===== src/rtl/chacha_cfg_regfile.sv =====
// Configuration/readback register file between the SPI slave byte stream and the ChaCha core.
// Single-byte commands select a key/nonce/position load or readback, a start pulse, or a status read.
module chacha_cfg_regfile #(
  parameter int KEY_BYTES   = 32,
  parameter int NONCE_BYTES = 12,
  parameter int POS_BYTES   = 4
) (
  input  logic                     i_Clk,
  input  logic                     i_Rst_L,
  input  logic                     i_RX_DV,
  input  logic [7:0]               i_RX_Byte,
  output logic                     o_TX_DV,
  output logic [7:0]               o_TX_Byte,
  input  logic                     i_core_busy,
  output logic [8*KEY_BYTES-1:0]   o_key,
  output logic [8*NONCE_BYTES-1:0] o_nonce,
  output logic [8*POS_BYTES-1:0]   o_position,
  output logic                     o_start,
  output logic                     o_err
);

  localparam int MAX_BYTES =
    (KEY_BYTES > NONCE_BYTES) ? ((KEY_BYTES > POS_BYTES) ? KEY_BYTES : POS_BYTES)
                              : ((NONCE_BYTES > POS_BYTES) ? NONCE_BYTES : POS_BYTES);
  localparam int CW = $clog2(MAX_BYTES + 1);

  localparam logic [CW-1:0] KEY_LAST   = CW'(KEY_BYTES - 1);
  localparam logic [CW-1:0] NONCE_LAST = CW'(NONCE_BYTES - 1);
  localparam logic [CW-1:0] POS_LAST   = CW'(POS_BYTES - 1);

  typedef enum logic [2:0] {
    IDLE, WR_KEY, WR_NONCE, WR_POS, RD_KEY, RD_NONCE, RD_POS, RD_STAT
  } state_e;

  state_e                   state_q;
  logic [CW-1:0]            cnt_q;
  logic [8*KEY_BYTES-1:0]   key_q;
  logic [8*NONCE_BYTES-1:0] nonce_q;
  logic [8*POS_BYTES-1:0]   pos_q;
  logic                     tx_dv_q, start_q, err_q;
  logic [7:0]               tx_byte_q;
  logic                     lock_err_q, cmd_err_q;
  logic                     lock_err_d, cmd_err_d;

  logic [CW-1:0] cnt_nxt;
  logic          cnt_last;
  logic          is_wr;
  logic          idle_cmd;
  logic          lock_set, cmd_set, stat_clr;

  assign cnt_nxt  = cnt_q + CW'(1);
  assign is_wr    = (state_q == WR_KEY) || (state_q == WR_NONCE) || (state_q == WR_POS);
  assign idle_cmd = i_RX_DV && (state_q == IDLE);

  always_comb begin
    cnt_last = 1'b0;
    unique case (state_q)
      WR_KEY,   RD_KEY:   cnt_last = (cnt_q == KEY_LAST);
      WR_NONCE, RD_NONCE: cnt_last = (cnt_q == NONCE_LAST);
      WR_POS,   RD_POS:   cnt_last = (cnt_q == POS_LAST);
      default:            cnt_last = 1'b0;
    endcase
  end

  // A new error raised in the status-capture cycle overrides the clear.
  assign lock_set = i_RX_DV && i_core_busy &&
                    (is_wr || ((state_q == IDLE) && (i_RX_Byte == 8'h07)));
  assign cmd_set  = idle_cmd && ((i_RX_Byte == 8'h00) || (i_RX_Byte > 8'h08));
  assign stat_clr = idle_cmd && (i_RX_Byte == 8'h08);

  assign lock_err_d = (lock_err_q && !stat_clr) || lock_set;
  assign cmd_err_d  = (cmd_err_q  && !stat_clr) || cmd_set;

  // NOTE: every register here, including the key/nonce/position storage, uses
  // non-blocking assignments so all state updates see pre-edge values; the
  // storage is reset because its cleared value is architecturally visible.
  always_ff @(posedge i_Clk or negedge i_Rst_L) begin
    if (!i_Rst_L) begin
      state_q    <= IDLE;
      cnt_q      <= '0;
      key_q      <= '0;
      nonce_q    <= '0;
      pos_q      <= '0;
      tx_dv_q    <= 1'b0;
      tx_byte_q  <= 8'h00;
      start_q    <= 1'b0;
      err_q      <= 1'b0;
      lock_err_q <= 1'b0;
      cmd_err_q  <= 1'b0;
    end else begin
      tx_dv_q    <= 1'b0;
      start_q    <= 1'b0;
      lock_err_q <= lock_err_d;
      cmd_err_q  <= cmd_err_d;
      err_q      <= lock_err_q | cmd_err_q;

      if (i_RX_DV) begin
        unique case (state_q)
          IDLE: begin
            unique case (i_RX_Byte)
              8'h01: state_q <= WR_KEY;
              8'h02: state_q <= WR_NONCE;
              8'h03: state_q <= WR_POS;
              8'h04: begin
                state_q   <= RD_KEY;
                tx_dv_q   <= 1'b1;
                tx_byte_q <= key_q[7:0];
              end
              8'h05: begin
                state_q   <= RD_NONCE;
                tx_dv_q   <= 1'b1;
                tx_byte_q <= nonce_q[7:0];
              end
              8'h06: begin
                state_q   <= RD_POS;
                tx_dv_q   <= 1'b1;
                tx_byte_q <= pos_q[7:0];
              end
              8'h07: start_q <= !i_core_busy;
              8'h08: begin
                state_q   <= RD_STAT;
                tx_dv_q   <= 1'b1;
                tx_byte_q <= {5'b0, lock_err_q, cmd_err_q, i_core_busy};
              end
              default: ;
            endcase
          end
          WR_KEY:   if (!i_core_busy) key_q[{cnt_q, 3'b000} +: 8]   <= i_RX_Byte;
          WR_NONCE: if (!i_core_busy) nonce_q[{cnt_q, 3'b000} +: 8] <= i_RX_Byte;
          WR_POS:   if (!i_core_busy) pos_q[{cnt_q, 3'b000} +: 8]   <= i_RX_Byte;
          RD_KEY:   if (!cnt_last) tx_byte_q <= key_q[{cnt_nxt, 3'b000} +: 8];
          RD_NONCE: if (!cnt_last) tx_byte_q <= nonce_q[{cnt_nxt, 3'b000} +: 8];
          RD_POS:   if (!cnt_last) tx_byte_q <= pos_q[{cnt_nxt, 3'b000} +: 8];
          RD_STAT:  state_q <= IDLE;
          default:  state_q <= IDLE;
        endcase

        // Shared byte counting for every load and readback state.
        if ((state_q != IDLE) && (state_q != RD_STAT)) begin
          if (cnt_last) begin
            state_q <= IDLE;
            cnt_q   <= '0;
          end else begin
            cnt_q <= cnt_nxt;
            if (!is_wr) tx_dv_q <= 1'b1;
          end
        end
      end
    end
  end

  assign o_key      = key_q;
  assign o_nonce    = nonce_q;
  assign o_position = pos_q;
  assign o_TX_DV    = tx_dv_q;
  assign o_TX_Byte  = tx_byte_q;
  assign o_start    = start_q;
  assign o_err      = err_q;

endmodule


===== config.mk =====
export PLATFORM = ihp-sg13g2
export DESIGN_NAME = chacha_cfg_regfile
export DESIGN_NICKNAME = d
export VERILOG_FILES = /design/src/rtl/chacha_cfg_regfile.sv
export SDC_FILE = /design/constraint.sdc
export NUM_CORES = 1
export LEC_CHECK = 0
export ABC_AREA = 1
export BUFFER_PORTS_ARGS = -buffer_cell sg13g2_buf_1
export CELL_PAD_IN_SITES_DETAIL_PLACEMENT = 0
export CELL_PAD_IN_SITES_GLOBAL_PLACEMENT = 1
export CORE_MARGIN = 20
export CORE_UTILIZATION = 30
export DETAILED_ROUTE_END_ITERATION = 6
export GPL_TIMING_DRIVEN = 0
export HOLD_SLACK_MARGIN = 0.08
export PLACE_DENSITY_LB_ADDON = 0.1
export SYNTH_ARGS = -nofsm -noshare
export SYNTH_HDL_FRONTEND = slang
export SYNTH_SLANG_ARGS = --single-unit

===== constraint.sdc =====
create_clock -name i_Clk -period 3.29 [get_ports i_Clk]
set_clock_uncertainty 0.05 [all_clocks]
set_input_delay 0.1645 -clock i_Clk [delete_from_list [all_inputs] [get_ports i_Clk]]
set_output_delay 0.1645 -clock i_Clk [all_outputs]
set_load 0.1 [all_outputs]

==> metrics.txt, run 1 <==
# TYPE chip_impl_metric gauge
chip_impl_info{name="synth_most_common_cell",value="nand2_1"} 1
chip_impl_metric{name="routed_wl",unit="um"} 171000
chip_impl_metric{name="slew_viol_final",unit=""} 0
chip_impl_metric{name="postCtsSetupBuffers",unit=""} 0
chip_impl_metric{name="initial_core_utilization",unit="%"} 30.5
chip_impl_metric{name="first_global_vias",unit=""} 21400
chip_impl_metric{name="grt_pass1_wl",unit="um"} 224000
chip_impl_metric{name="clkSlewWorstSetupHoldPaths",unit="ns"} 0.03
chip_impl_metric{name="cts_num_sinks",unit=""} 406
chip_impl_metric{name="regToRegSetupSlack",unit="ns"} 0.09
chip_impl_metric{name="placement.io_buffers",unit=""} 399
chip_impl_info{name="synth_top_flop_cell",value="dfrbpq_1"} 1
chip_impl_info{name="timing.critical_path.to",value="o_TX_Byte[4]$_DFFE_PN0P_"} 1
chip_impl_metric{name="fin_crit",unit="ns"} 3.20
chip_impl_metric{name="drt_first_iter_violations",unit=""} 1756
chip_impl_info{name="min-delay-path-class",value="primary input to flip-flop"} 1
chip_impl_metric{name="cts-buffers-inserted",unit=""} 60
chip_impl_metric{name="p_sw",unit="mW"} 7.12
chip_impl_metric{name="finalHoldViolations",unit=""} 0
chip_impl_metric{name="area_growth_syn_to_layout",unit="%"} 20.3
chip_impl_metric{name="synth.area.mux_share",unit="%"} 1.70
chip_impl_metric{name="final-setup-viol-count",unit=""} 0
chip_impl_metric{name="synth.lib_cells_used.distinct",unit=""} 32
chip_impl_metric{name="floorplan.io_pins",unit=""} 407
chip_impl_metric{name="fmax",unit="MHz"} 312
chip_impl_metric{name="ctsLongestPathBuffers",unit=""} 3
chip_impl_metric{name="switching_share",unit="%"} 38.4
chip_impl_metric{name="post_synth_inst_count",unit=""} 2445
chip_impl_metric{name="yosys.area.top_type_share",unit="%"} 53.1
chip_impl_metric{name="layout_worst_path_cycle_share",unit="%"} 97.4
chip_impl_metric{name="core_area",unit="um2"} 123000
chip_impl_metric{name="arrival",unit="ns"} 3.33
chip_impl_info{name="beginning_of_the_worst_register_to_register_path",value="cnt_q[1]$_DFFE_PN0P_"} 1
chip_impl_metric{name="num_vias",unit=""} 21500
chip_impl_metric{name="ys.warnings.count",unit=""} 1
chip_impl_info{name="synth_comb_area_leader",value="simple AND/OR/NAND/NOR gates"} 1
chip_impl_info{name="worst_setup_path_type",value="flip-flop to flip-flop"} 1
chip_impl_metric{name="worstPathMaxFanout",unit=""} 8
chip_impl_metric{name="clk-insertion-delay-late",unit="ns"} 0.30
chip_impl_metric{name="globalRouteTotalUtil",unit="%"} 14.0
chip_impl_metric{name="drive_above_1_share",unit="%"} 8.98
chip_impl_metric{name="power.share.combinational",unit="%"} 34.9
chip_impl_metric{name="p_total",unit="mW"} 18.5
chip_impl_metric{name="die_w",unit="um"} 393
chip_impl_metric{name="static-leakage-power",unit="nW"} 5030
chip_impl_metric{name="power_frac_clock",unit="%"} 24.3
chip_impl_metric{name="floorplan.die.height",unit="um"} 393
chip_impl_metric{name="antenna_left",unit=""} 0
chip_impl_metric{name="vdd_ir_drop_max",unit="mV"} 11.4
chip_impl_metric{name="p_seq_share",unit="%"} 40.8
chip_impl_metric{name="grt_antenna_before_repair",unit=""} 2
chip_impl_info{name="startpoint_type",value="flip-flop"} 1
chip_impl_metric{name="drv_fanout",unit=""} 0
chip_impl_metric{name="synthesis.nets",unit=""} 2457
chip_impl_info{name="cp_slowest_cell",value="nand3_1"} 1
chip_impl_info{name="cts.root.buffer_cell",value="buf_16"} 1
chip_impl_metric{name="overflow_left_after_global_routing",unit=""} 0
chip_impl_metric{name="finalSetupTns",unit="ns"} 0
chip_impl_metric{name="post_drt_wl_per_cell",unit="um"} 54.5
chip_impl_metric{name="maximum_number_of_pins_on_one_net_before_global_route_repair",unit=""} 9
chip_impl_metric{name="placement_rows",unit=""} 92
chip_impl_info{name="run_status",value="completed"} 1
chip_impl_metric{name="synth.ff_latch_count",unit=""} 406
chip_impl_info{name="r2r-end",value="o_TX_Byte[4]$_DFFE_PN0P_"} 1
chip_impl_info{name="rsz0062_at_grt",value="no"} 1
chip_impl_metric{name="netlist_area",unit="um2"} 37500
chip_impl_info{name="tritoncts",value="done"} 1
chip_impl_metric{name="tapcell.inserted",unit=""} 0
chip_impl_metric{name="remaining_drc_errors",unit=""} 0
chip_impl_metric{name="synth_compound_area_share",unit="%"} 15.2
chip_impl_metric{name="antenna_diode_instance_count",unit=""} 0
chip_impl_metric{name="gp_congestion",unit=""} 0.542
chip_impl_info{name="setup.worst_path.end_class",value="flip-flop"} 1
chip_impl_metric{name="synth_area_per_cell",unit="um2"} 15.3
chip_impl_metric{name="first_pass_iters",unit=""} 4
chip_impl_metric{name="cts_max_level",unit=""} 3
chip_impl_metric{name="worst_ep_required_time",unit="ns"} 3.42
chip_impl_metric{name="avgViaCountPerCell",unit=""} 6.86
chip_impl_metric{name="relSlewSlack",unit="%"} 65.6
chip_impl_metric{name="cp_slowest_stage_delay",unit="ns"} 0.29
chip_impl_metric{name="synth_xor_area_share",unit="%"} 0.194
chip_impl_metric{name="detailedPlacementHpwl",unit="um"} 143000
chip_impl_metric{name="power_report.internal_total",unit="mW"} 11.4
chip_impl_metric{name="number_of_maximum_capacitance_violations",unit=""} 0
chip_impl_metric{name="power.density",unit="nW/um2"} 412
chip_impl_metric{name="worst_pin_slew",unit="ns"} 0.861
chip_impl_info{name="worstSetupStartpoint",value="cnt_q[1]$_DFFE_PN0P_"} 1
chip_impl_info{name="netlist_top_cells_area",value="dfrbpq_1 53%, nand2_1 11%, o21ai_1 8.1%"} 1
chip_impl_metric{name="synth.yosys.seq_area_share",unit="%"} 53.1
chip_impl_info{name="yosys.area.top_type",value="dfrbpq_1"} 1
chip_impl_info{name="ys_top_cells_by_count",value="553 x nand2_1, 406 x dfrbpq_1, 333 x o21ai_1"} 1
chip_impl_metric{name="synth-simple-area-share",unit="%"} 21.3
chip_impl_metric{name="reg2regPathDepth",unit=""} 18
chip_impl_info{name="critPathMostFrequentCell",value="nand2_1"} 1
chip_impl_metric{name="nets",unit=""} 3147
chip_impl_metric{name="fp.dieArea",unit="um2"} 155000
chip_impl_info{name="critical_path.cell_chain",value="buf_8 > nand2_1 > buf_4 > buf_2 > nor2_2 > nand2_1 > nand2_1 > buf_2 > buf_4 > buf_1 > buf_2 > buf_1 > a21oi_1 > o21ai_1 > nand3_1 > nand2_1 > nand2_1 > a21oi_1"} 1
final cells by class:
| type | instances | area, um2 |
|---|---|---|
| multi-input combinational | 1652 | 14400 |
| clock inverter | 1 | 7.26 |
| buffer | 207 | 2160 |
| inverter | 180 | 1060 |
| sequential | 406 | 19900 |
| clock buffer | 65 | 2950 |
| timing repair buffer | 628 | 4650 |
| fill | 8115 | 77600 |
layout by cell type, fill, tap and decap left out, drive strengths merged:
cell type	Yosys	routed
a22oi	121	121
nand2b	10	10
a21o	10	10
and2	1	1
nor2	241	241
nor3	31	31
xnor2	5	5
mux2	35	35
nand4	19	19
and4	1	1
inv	180	181
a221oi	3	3
nand3	104	104
nand3b	3	3
nor2b	22	22
buf	207	893
nand2	570	570
nor4	13	13
dfrbpq	406	406
o21ai	333	333
dlygate4sd3	0	7
a21oi	130	130
stage by stage:
| step | cells | utilization (%) | setup slack (ns) | area, um2 | hold slack [ns] |
|---|---|---|---|---|---|
| CTS | 3139 | 36.7 | 0.0270 | 45000 | 0.109 |
| detailed placement | 3066 | 34.2 | -0.431 | 42000 | 0.243 |
| finish | 3139 | 36.7 | 0.0861 | 45100 | 0.177 |
| floorplan | 2445 | - | 1.62 | 37500 | 0.175 |
| global route | 3139 | 36.7 | 0.000135 | 45100 | 0.138 |
| global placement | 2844 | 32.9 | -7.59 | 40400 | 0.239 |
state kept, by name, indices dropped and copies added, names as in the netlist:
register and flops:
o_position 32, o_err 1, o_TX_DV 1, o_start 1, cnt_q 6, o_key 256
o_TX_Byte 8, cmd_err_q 1, o_nonce 96, state_q 3, lock_err_q 1
worst min path at each step:
stage / startpoint / endpoint / cells past startpoint
global route: i_RX_Byte[0] / o_position[16]$_DFFE_PN0P_ / 3
CTS: i_RX_Byte[0] / o_position[16]$_DFFE_PN0P_ / 3
finish: i_RX_Byte[1] / o_key[65]$_DFFE_PN0P_ / 3
detailed placement: o_nonce[38]$_DFFE_PN0P_ / o_nonce[38]$_DFFE_PN0P_ / 2
floorplan: i_core_busy / o_start$_DFF_PN0_ / 1
global placement: o_key[167]$_DFFE_PN0P_ / o_key[167]$_DFFE_PN0P_ / 2
cell families (layout without fill, tap and decap cells):
kind of cell,Yosys count,after routing
AO/OA/AOI/OAI,597,597
buffers and inverters,387,1081
XOR/XNOR,5,5
multiplexers,35,35
AND/OR/NAND/NOR,1015,1015
flip-flops,406,406
timing repair:
item	in CTS	in global routing
hold buffers	7	0
hold endpoints to repair	17	0
resized for setup	9	9
setup endpoints to repair	16	9
per-layer routing:
metal   part of all wire (%)  GRT usage [%]  routed length (um)  vias to the layer above
Metal5                  0.34         0.0966                 581                        -
Metal4                   4.6          0.588                7820                       37
Metal3                    48           23.9               81600                      810
Metal2                    47           32.2               81000                    10900
Metal1                     -              -                   -                     9808
power by group through the flow:
stage,clock [mW],combinational [mW],sequential (mW)
2_1_floorplan,0,2.16,9.06
3_3_place_gp,0,5.89,7.85
3_5_place_dp,0,6.32,7.63
4_1_cts,4.47,6.34,7.57
5_1_grt,4.66,6.78,7.61
6_report,4.51,6.47,7.57
critical path: cells and delay by family (launching register included):
| kind | cells | cell delay [ns] |
|---|---|---|
| buf+inv | 8 | 1.46 |
| simple gates | 7 | 1.05 |
| compound gates | 3 | 0.31 |
| flops | 1 | 0.20 |
(Power assumes the default switching activity.)
==> run 2: changes to the inputs <==
--- a/config.mk
+++ b/config.mk
@@ -14,7 +14,7 @@
 export DETAILED_ROUTE_END_ITERATION = 6
 export GPL_TIMING_DRIVEN = 0
 export HOLD_SLACK_MARGIN = 0.08
-export PLACE_DENSITY_LB_ADDON = 0.1
+export PLACE_DENSITY_LB_ADDON = 0.3
 export SYNTH_ARGS = -nofsm -noshare
 export SYNTH_HDL_FRONTEND = slang
 export SYNTH_SLANG_ARGS = --single-unit
==> run 2 against run 1 <==
Net effect: utilization about the same; largest power group unchanged; register-to-register slack better by 0.03 ns; first-iteration DRC count up 20%; sequential share of layout area about the same; non-clock buffer count down 1.
==> metrics.txt, run 2 (synthesis gave the netlist of run 1 again) <==
# TYPE chip_impl_metric gauge
chip_impl_metric{name="worst_ep_required_time",unit="ns"} 3.41
chip_impl_info{name="most_common_cell_after_layout_fill_and_taps_aside",value="buf_1"} 1
chip_impl_metric{name="static-leakage-power",unit="nW"} 5040
chip_impl_metric{name="fin_crit",unit="ns"} 3.18
chip_impl_metric{name="worstPathMaxFanout",unit=""} 8
chip_impl_metric{name="fin_util",unit="%"} 36.7
chip_impl_metric{name="overflow_left_after_global_routing",unit=""} 0
chip_impl_metric{name="sum_of_metal4_wire_segment_lengths_after_detailed_routing",unit="um"} 11400
chip_impl_metric{name="clk-insertion-delay-late",unit="ns"} 0.30
chip_impl_metric{name="finalSetupTns",unit="ns"} 0
chip_impl_metric{name="avgViaCountPerCell",unit=""} 6.91
chip_impl_metric{name="maximum_number_of_pins_on_one_net_before_global_route_repair",unit=""} 9
chip_impl_metric{name="number_of_maximum_capacitance_violations",unit=""} 0
chip_impl_metric{name="placement.io_buffers",unit=""} 399
chip_impl_metric{name="regToRegSetupSlack",unit="ns"} 0.11
chip_impl_info{name="setup.worst_path.end_class",value="flip-flop"} 1
chip_impl_metric{name="final.setup.worst_slack",unit="ns"} 0.112
chip_impl_metric{name="drive_above_1_share",unit="%"} 8.99
chip_impl_metric{name="area_growth_syn_to_layout",unit="%"} 20.3
chip_impl_info{name="rsz0062_at_grt",value="no"} 1
chip_impl_metric{name="globalRouteTotalUtil",unit="%"} 13.5
chip_impl_info{name="startpoint_type",value="flip-flop"} 1
chip_impl_metric{name="fin_hold_ws",unit="ns"} 0.160
chip_impl_info{name="run_status",value="completed"} 1
chip_impl_info{name="r2r-end",value="o_TX_Byte[4]$_DFFE_PN0P_"} 1
chip_impl_metric{name="cts_num_sinks",unit=""} 406
chip_impl_metric{name="initial_core_utilization",unit="%"} 30.5
chip_impl_metric{name="post_drt_wl_per_cell",unit="um"} 52.5
chip_impl_info{name="cts.root.buffer_cell",value="buf_16"} 1
chip_impl_metric{name="antenna_left",unit=""} 0
chip_impl_metric{name="dpl_worst_slack",unit="ns"} -0.162
chip_impl_metric{name="worst_pin_slew",unit="ns"} 0.614
chip_impl_info{name="beginning_of_the_worst_register_to_register_path",value="cnt_q[1]$_DFFE_PN0P_"} 1
chip_impl_metric{name="drv_fanout",unit=""} 0
chip_impl_info{name="layout_common_cells",value="670 x buf_1, 553 x nand2_1, 406 x dfrbpq_1, 333 x o21ai_1, 224 x nor2_1"} 1
chip_impl_metric{name="drt_first_iter_violations",unit=""} 2109
chip_impl_info{name="timing.hold.worst_endpoint",value="o_position[16]$_DFFE_PN0P_"} 1
chip_impl_metric{name="relSlewSlack",unit="%"} 75.5
chip_impl_metric{name="ctsLongestPathBuffers",unit=""} 3
chip_impl_metric{name="gp_congestion",unit=""} 0.558
chip_impl_metric{name="wl_metal3",unit="um"} 77400
chip_impl_metric{name="fill_cells",unit=""} 8053
chip_impl_metric{name="fp.dieArea",unit="um2"} 155000
chip_impl_metric{name="die_w",unit="um"} 393
chip_impl_metric{name="num_vias",unit=""} 21700
chip_impl_metric{name="cts_max_level",unit=""} 3
chip_impl_metric{name="reg2regPathDepth",unit=""} 18
chip_impl_metric{name="holdPathStages",unit=""} 3
chip_impl_metric{name="first_global_vias",unit=""} 21200
chip_impl_metric{name="cts-buffers-inserted",unit=""} 60
chip_impl_info{name="min-delay-path-class",value="primary input to flip-flop"} 1
chip_impl_metric{name="grt_pass1_wl",unit="um"} 218000
chip_impl_metric{name="tapcell.inserted",unit=""} 0
chip_impl_metric{name="fmax",unit="MHz"} 315
chip_impl_info{name="tritoncts",value="done"} 1
chip_impl_metric{name="routed_metal2_length",unit="um"} 75500
chip_impl_metric{name="grt_antenna_before_repair",unit=""} 0
chip_impl_metric{name="slew_viol_final",unit=""} 0
chip_impl_metric{name="multi_input_area",unit="um2"} 14400
chip_impl_metric{name="final-setup-viol-count",unit=""} 0
chip_impl_metric{name="ff_latch_area",unit="um2"} 19900
chip_impl_metric{name="nets",unit=""} 3146
chip_impl_metric{name="remaining_drc_errors",unit=""} 0
chip_impl_metric{name="layout_worst_path_cycle_share",unit="%"} 96.6
chip_impl_metric{name="vdd_ir_drop_max",unit="mV"} 9.23
chip_impl_metric{name="first_pass_iters",unit=""} 5
chip_impl_metric{name="floorplan.io_pins",unit=""} 407
chip_impl_metric{name="core_area",unit="um2"} 123000
chip_impl_metric{name="detailedPlacementHpwl",unit="um"} 138000
chip_impl_metric{name="antenna_diode_instance_count",unit=""} 0
chip_impl_metric{name="clkSlewWorstSetupHoldPaths",unit="ns"} 0.03
chip_impl_metric{name="placement_rows",unit=""} 92
chip_impl_metric{name="routed_wl",unit="um"} 165000
chip_impl_metric{name="finalHoldViolations",unit=""} 0
chip_impl_info{name="hold_start",value="i_RX_Byte[0]"} 1
chip_impl_metric{name="arrival",unit="ns"} 3.30
chip_impl_metric{name="floorplan.die.height",unit="um"} 393
chip_impl_info{name="worst_setup_path_type",value="flip-flop to flip-flop"} 1
chip_impl_metric{name="largest_reg_flops",unit=""} 256
chip_impl_metric{name="power.density",unit="nW/um2"} 408
## run 2: cell type report
type / count / area share, %
sequential: 406 / 44.1
multi-input combinational: 1652 / 31.9
timing repair buffer: 627 / 10.3
clock buffer: 65 / 6.54
buffer: 207 / 4.78
inverter: 180 / 2.34
clock inverter: 1 / 0.0161
## run 2: report_power, final
part	internal, mW	switching, mW
Clock	2.87	1.61
Combinational	1.24	5.10
Sequential	7.31	0.267
Total	11.4	6.97
## run 2: worst max-delay path, stage by stage (launching register included)
cell and delay [ns]:
dfrbpq_1 0.20, buf_8 0.09, nand2_1 0.05, buf_4 0.10
buf_2 0.18, nor2_2 0.16, nand2_1 0.21, nand2_1 0.07
buf_2 0.17, buf_4 0.14, buf_1 0.26, buf_2 0.22
buf_1 0.24, a21oi_1 0.08, o21ai_1 0.14, nand3_1 0.27
nand2_1 0.10, nand2_1 0.19, a21oi_1 0.11
## run 2: stage by stage
| step | instances | total power, mW | cell area (um2) |
|---|---|---|---|
| 2_1_floorplan | 2445 | 11.2 | 37500 |
| 3_3_place_gp | 2844 | 13.6 | 40400 |
| 3_5_place_dp | 3065 | 13.8 | 42000 |
| 4_1_cts | 3138 | 18.2 | 45000 |
| 5_1_grt | 3138 | 18.9 | 45100 |
| 6_report | 3138 | 18.4 | 45100 |
## run 2: worst max-delay path by stage
stage	cells after the start	slack (ns)	from	endpoint
floorplan	19	1.62	cnt_q[0]$_DFFE_PN0P_	o_key[85]$_DFFE_PN0P_
finish	18	0.11	cnt_q[1]$_DFFE_PN0P_	o_TX_Byte[4]$_DFFE_PN0P_
detailed placement	13	-0.16	i_RX_Byte[3]	o_key[187]$_DFFE_PN0P_
global placement	1	-7.21	i_Rst_L	o_nonce[42]$_DFFE_PN0P_
CTS	14	0.02	i_RX_Byte[3]	o_key[187]$_DFFE_PN0P_
global route	19	0.004	cnt_q[1]$_DFFE_PN0P_	o_TX_Byte[2]$_DFFE_PN0P_
## run 2: repair_timing
| action | CTS | global route |
|---|---|---|
| gates resized for setup | 6 | 12 |
| hold buffers | 7 | 0 |
| pin swaps | 0 | 1 |
| endpoints found under the setup margin | 12 | 16 |
| endpoints found under the hold margin | 17 | 0 |
| cloned | 0 | 0 |
| setup buffers | 0 | 0 |
## run 2: routing by layer
| metal | share of wire (%) | vias up | track usage, % |
|---|---|---|---|
| Metal1 | - | 9841 | - |
| Metal2 | 46 | 10700 | 30.8 |
| Metal3 | 47 | 1057 | 22.7 |
| Metal4 | 6.9 | 47 | 1.17 |
| Metal5 | 0.35 | - | 0.0878 |
==> run 3: changes to the inputs <==
==> constraint.sdc (replaced) <==
create_clock -name i_Clk -period 2.67 [get_ports i_Clk]
set_clock_uncertainty 0.05 [all_clocks]
set_input_delay 0.1335 -clock i_Clk [delete_from_list [all_inputs] [get_ports i_Clk]]
set_output_delay 0.1335 -clock i_Clk [all_outputs]
set_load 0.1 [all_outputs]
==> run 3 against run 2 <==
Net effect: die area stayed put; cell area up 1.1%; hold slack improved by 0.027 ns; critical path type unchanged; highest routed layer unchanged; global-route usage barely moved; register-to-register slack worse by 0.07 ns; routed wire length is 0.14% higher; combinational power increased by 28%; first-iteration DRC count is 4.8% lower.
==> metrics.txt, run 3 (synthesis gave the netlist of run 1 again) <==
# TYPE chip_impl_metric gauge
chip_impl_metric{name="power.density",unit="nW/um2"} 504
chip_impl_metric{name="tapcell.inserted",unit=""} 0
chip_impl_metric{name="arrival",unit="ns"} 2.75
chip_impl_metric{name="area_growth_syn_to_layout",unit="%"} 21.6
chip_impl_metric{name="overflow_left_after_global_routing",unit=""} 0
chip_impl_info{name="worst_setup_path_type",value="flip-flop to flip-flop"} 1
chip_impl_metric{name="clk-insertion-delay-late",unit="ns"} 0.30
chip_impl_metric{name="number_of_maximum_capacitance_violations",unit=""} 0
chip_impl_info{name="min-delay-path-class",value="primary input to flip-flop"} 1
chip_impl_metric{name="clkSlewWorstSetupHoldPaths",unit="ns"} 0.03
chip_impl_metric{name="p_total",unit="mW"} 23.0
chip_impl_metric{name="nets",unit=""} 3151
chip_impl_metric{name="first_pass_iters",unit=""} 5
chip_impl_metric{name="cp_slowest_stage_delay",unit="ns"} 0.32
chip_impl_info{name="setup.worst_path.end_class",value="flip-flop"} 1
chip_impl_metric{name="initial_core_utilization",unit="%"} 30.5
chip_impl_metric{name="num_vias",unit=""} 22000
chip_impl_metric{name="slew_viol_final",unit=""} 0
chip_impl_metric{name="layout_worst_path_cycle_share",unit="%"} 98.5
chip_impl_metric{name="final-setup-viol-count",unit=""} 0
chip_impl_metric{name="cts-buffers-inserted",unit=""} 60
chip_impl_metric{name="relSlewSlack",unit="%"} 78.2
chip_impl_metric{name="placement_rows",unit=""} 92
chip_impl_metric{name="globalRouteTotalUtil",unit="%"} 13.5
chip_impl_metric{name="post_drt_wl_per_cell",unit="um"} 52.5
chip_impl_metric{name="drive_above_1_share",unit="%"} 10.9
chip_impl_metric{name="die_w",unit="um"} 393
chip_impl_metric{name="grt_antenna_before_repair",unit=""} 1
chip_impl_metric{name="fin_util",unit="%"} 37.1
chip_impl_metric{name="maximum_number_of_pins_on_one_net_before_global_route_repair",unit=""} 9
chip_impl_metric{name="largest_reg_flops",unit=""} 256
chip_impl_metric{name="routed_wl",unit="um"} 165000
chip_impl_metric{name="core_area",unit="um2"} 123000
chip_impl_info{name="cp_slowest_cell",value="nand3_1"} 1
chip_impl_metric{name="fp.dieArea",unit="um2"} 155000
chip_impl_info{name="layout_common_cells",value="629 x buf_1, 543 x nand2_1, 406 x dfrbpq_1, 333 x o21ai_1, 221 x nor2_1"} 1
chip_impl_metric{name="floorplan.die.height",unit="um"} 393
chip_impl_info{name="cts.root.buffer_cell",value="buf_16"} 1
chip_impl_metric{name="finalHoldViolations",unit=""} 0
chip_impl_info{name="startpoint_type",value="flip-flop"} 1
chip_impl_metric{name="worstPathMaxFanout",unit=""} 8
chip_impl_metric{name="placement.io_buffers",unit=""} 399
chip_impl_metric{name="ctsLongestPathBuffers",unit=""} 3
chip_impl_info{name="critical_path.cell_chain",value="buf_8 > nor2_2 > buf_8 > buf_2 > buf_4 > buf_2 > buf_4 > buf_2 > buf_4 > a22oi_1 > nand2_1 > a21oi_1 > o21ai_1 > nand3_1 > nand2_1 > nand2_2 > a21oi_1"} 1
chip_impl_metric{name="cts_num_sinks",unit=""} 406
chip_impl_metric{name="fmax",unit="MHz"} 380
chip_impl_info{name="rsz0062_at_grt",value="no"} 1
chip_impl_metric{name="antenna_diode_instance_count",unit=""} 0
chip_impl_metric{name="layout.cells.non_filler",unit=""} 3143
chip_impl_metric{name="fin_hold_ws",unit="ns"} 0.186
chip_impl_metric{name="drt_first_iter_violations",unit=""} 2007
chip_impl_metric{name="dpl_worst_slack",unit="ns"} -0.754
chip_impl_metric{name="cts_max_level",unit=""} 3
chip_impl_info{name="tritoncts",value="done"} 1
chip_impl_metric{name="worst_pin_slew",unit="ns"} 0.546
chip_impl_metric{name="fin_crit",unit="ns"} 2.63
chip_impl_metric{name="static-leakage-power",unit="nW"} 5030
chip_impl_metric{name="fill_cells",unit=""} 8010
chip_impl_metric{name="avgViaCountPerCell",unit=""} 6.99
chip_impl_metric{name="gp_congestion",unit=""} 0.558
chip_impl_info{name="most_common_cell_after_layout_fill_and_taps_aside",value="buf_1"} 1
chip_impl_metric{name="placedInstanceArea",unit="um2"} 42000
chip_impl_metric{name="dpl.cell_count",unit=""} 3065
chip_impl_metric{name="grt_pass1_wl",unit="um"} 218000
chip_impl_metric{name="first_global_vias",unit=""} 21200
chip_impl_metric{name="drv_fanout",unit=""} 0
chip_impl_metric{name="floorplan.io_pins",unit=""} 407
chip_impl_info{name="run_status",value="completed"} 1
chip_impl_metric{name="worst_ep_required_time",unit="ns"} 2.80
chip_impl_metric{name="antenna_left",unit=""} 0
chip_impl_metric{name="final.setup.worst_slack",unit="ns"} 0.0408
chip_impl_metric{name="remaining_drc_errors",unit=""} 0
chip_impl_metric{name="post-route-cell-area",unit="um2"} 45600
chip_impl_metric{name="detailedPlacementHpwl",unit="um"} 138000
chip_impl_metric{name="vdd_ir_drop_max",unit="mV"} 11.2
chip_impl_metric{name="finalSetupTns",unit="ns"} 0
run 3: final timing paths:
path | from | to | slack [ns] | cells past startpoint
setup / recovery | cnt_q[1]$_DFFE_PN0P_ | o_TX_Byte[6]$_DFFE_PN0P_ | 0.04 | 17
hold / removal | i_RX_Byte[2] | o_nonce[82]$_DFFE_PN0P_ | 0.19 | 3
setup reg to reg | cnt_q[1]$_DFFE_PN0P_ | o_TX_Byte[6]$_DFFE_PN0P_ | 0.04 | 17
hold reg to reg | o_key[245]$_DFFE_PN0P_ | o_key[245]$_DFFE_PN0P_ | 0.25 | 2
max in group asynchronous | i_Rst_L | o_key[65]$_DFFE_PN0P_ | 1.19 | 7
min in group asynchronous | i_Rst_L | o_key[148]$_DFFE_PN0P_ | 0.45 | 3
run 3: critical path, delay by kind of cell, from the launching register on:
kind | cells | cell delay, ns
flops | 1 | 0.19
buf+inv | 8 | 1.17
simple gates | 5 | 0.73
compound gates | 4 | 0.37
run 3: report_power, final:
part           switching [mW]  internal (mW)
clock                    1.98           3.54
combinational            6.33           1.78
sequential              0.327           9.01
total                    8.64           14.3
run 3: cell type report:
class                   instances  area (um2)  area share [%]
repair buffers                632        5030            11.0
multi-input cells            1652       14400            31.6
clock buffers                  65        2950            6.47
inverters                     180        1060            2.33
clock inverters                 1        7.26          0.0159
plain buffers                 207        2220            4.86
flip-flops and latches        406       19900            43.7
run 3: what timing repair did:
| item | 4_1_cts | 5_1_grt |
|---|---|---|
| endpoints found under the hold margin | 21 | 0 |
| setup buffers | 1 | 3 |
| hold buffers | 8 | 0 |
| pin swaps | 8 | 10 |
| endpoints found under the setup margin | 71 | 66 |
| cloned | 0 | 0 |
| gates resized for setup | 77 | 50 |
run 3: per-layer routing:
| layer | vias up | share of wire [%] | GRT usage (%) | wire length, um |
|---|---|---|---|---|
| Metal5 | - | 0.46 | 0.0878 | 756 |
| Metal4 | 56 | 7.3 | 1.32 | 12000 |
| Metal3 | 1100 | 47 | 22.7 | 77400 |
| Metal2 | 11000 | 45 | 30.6 | 74900 |
| Metal1 | 9853 | - | - | - |
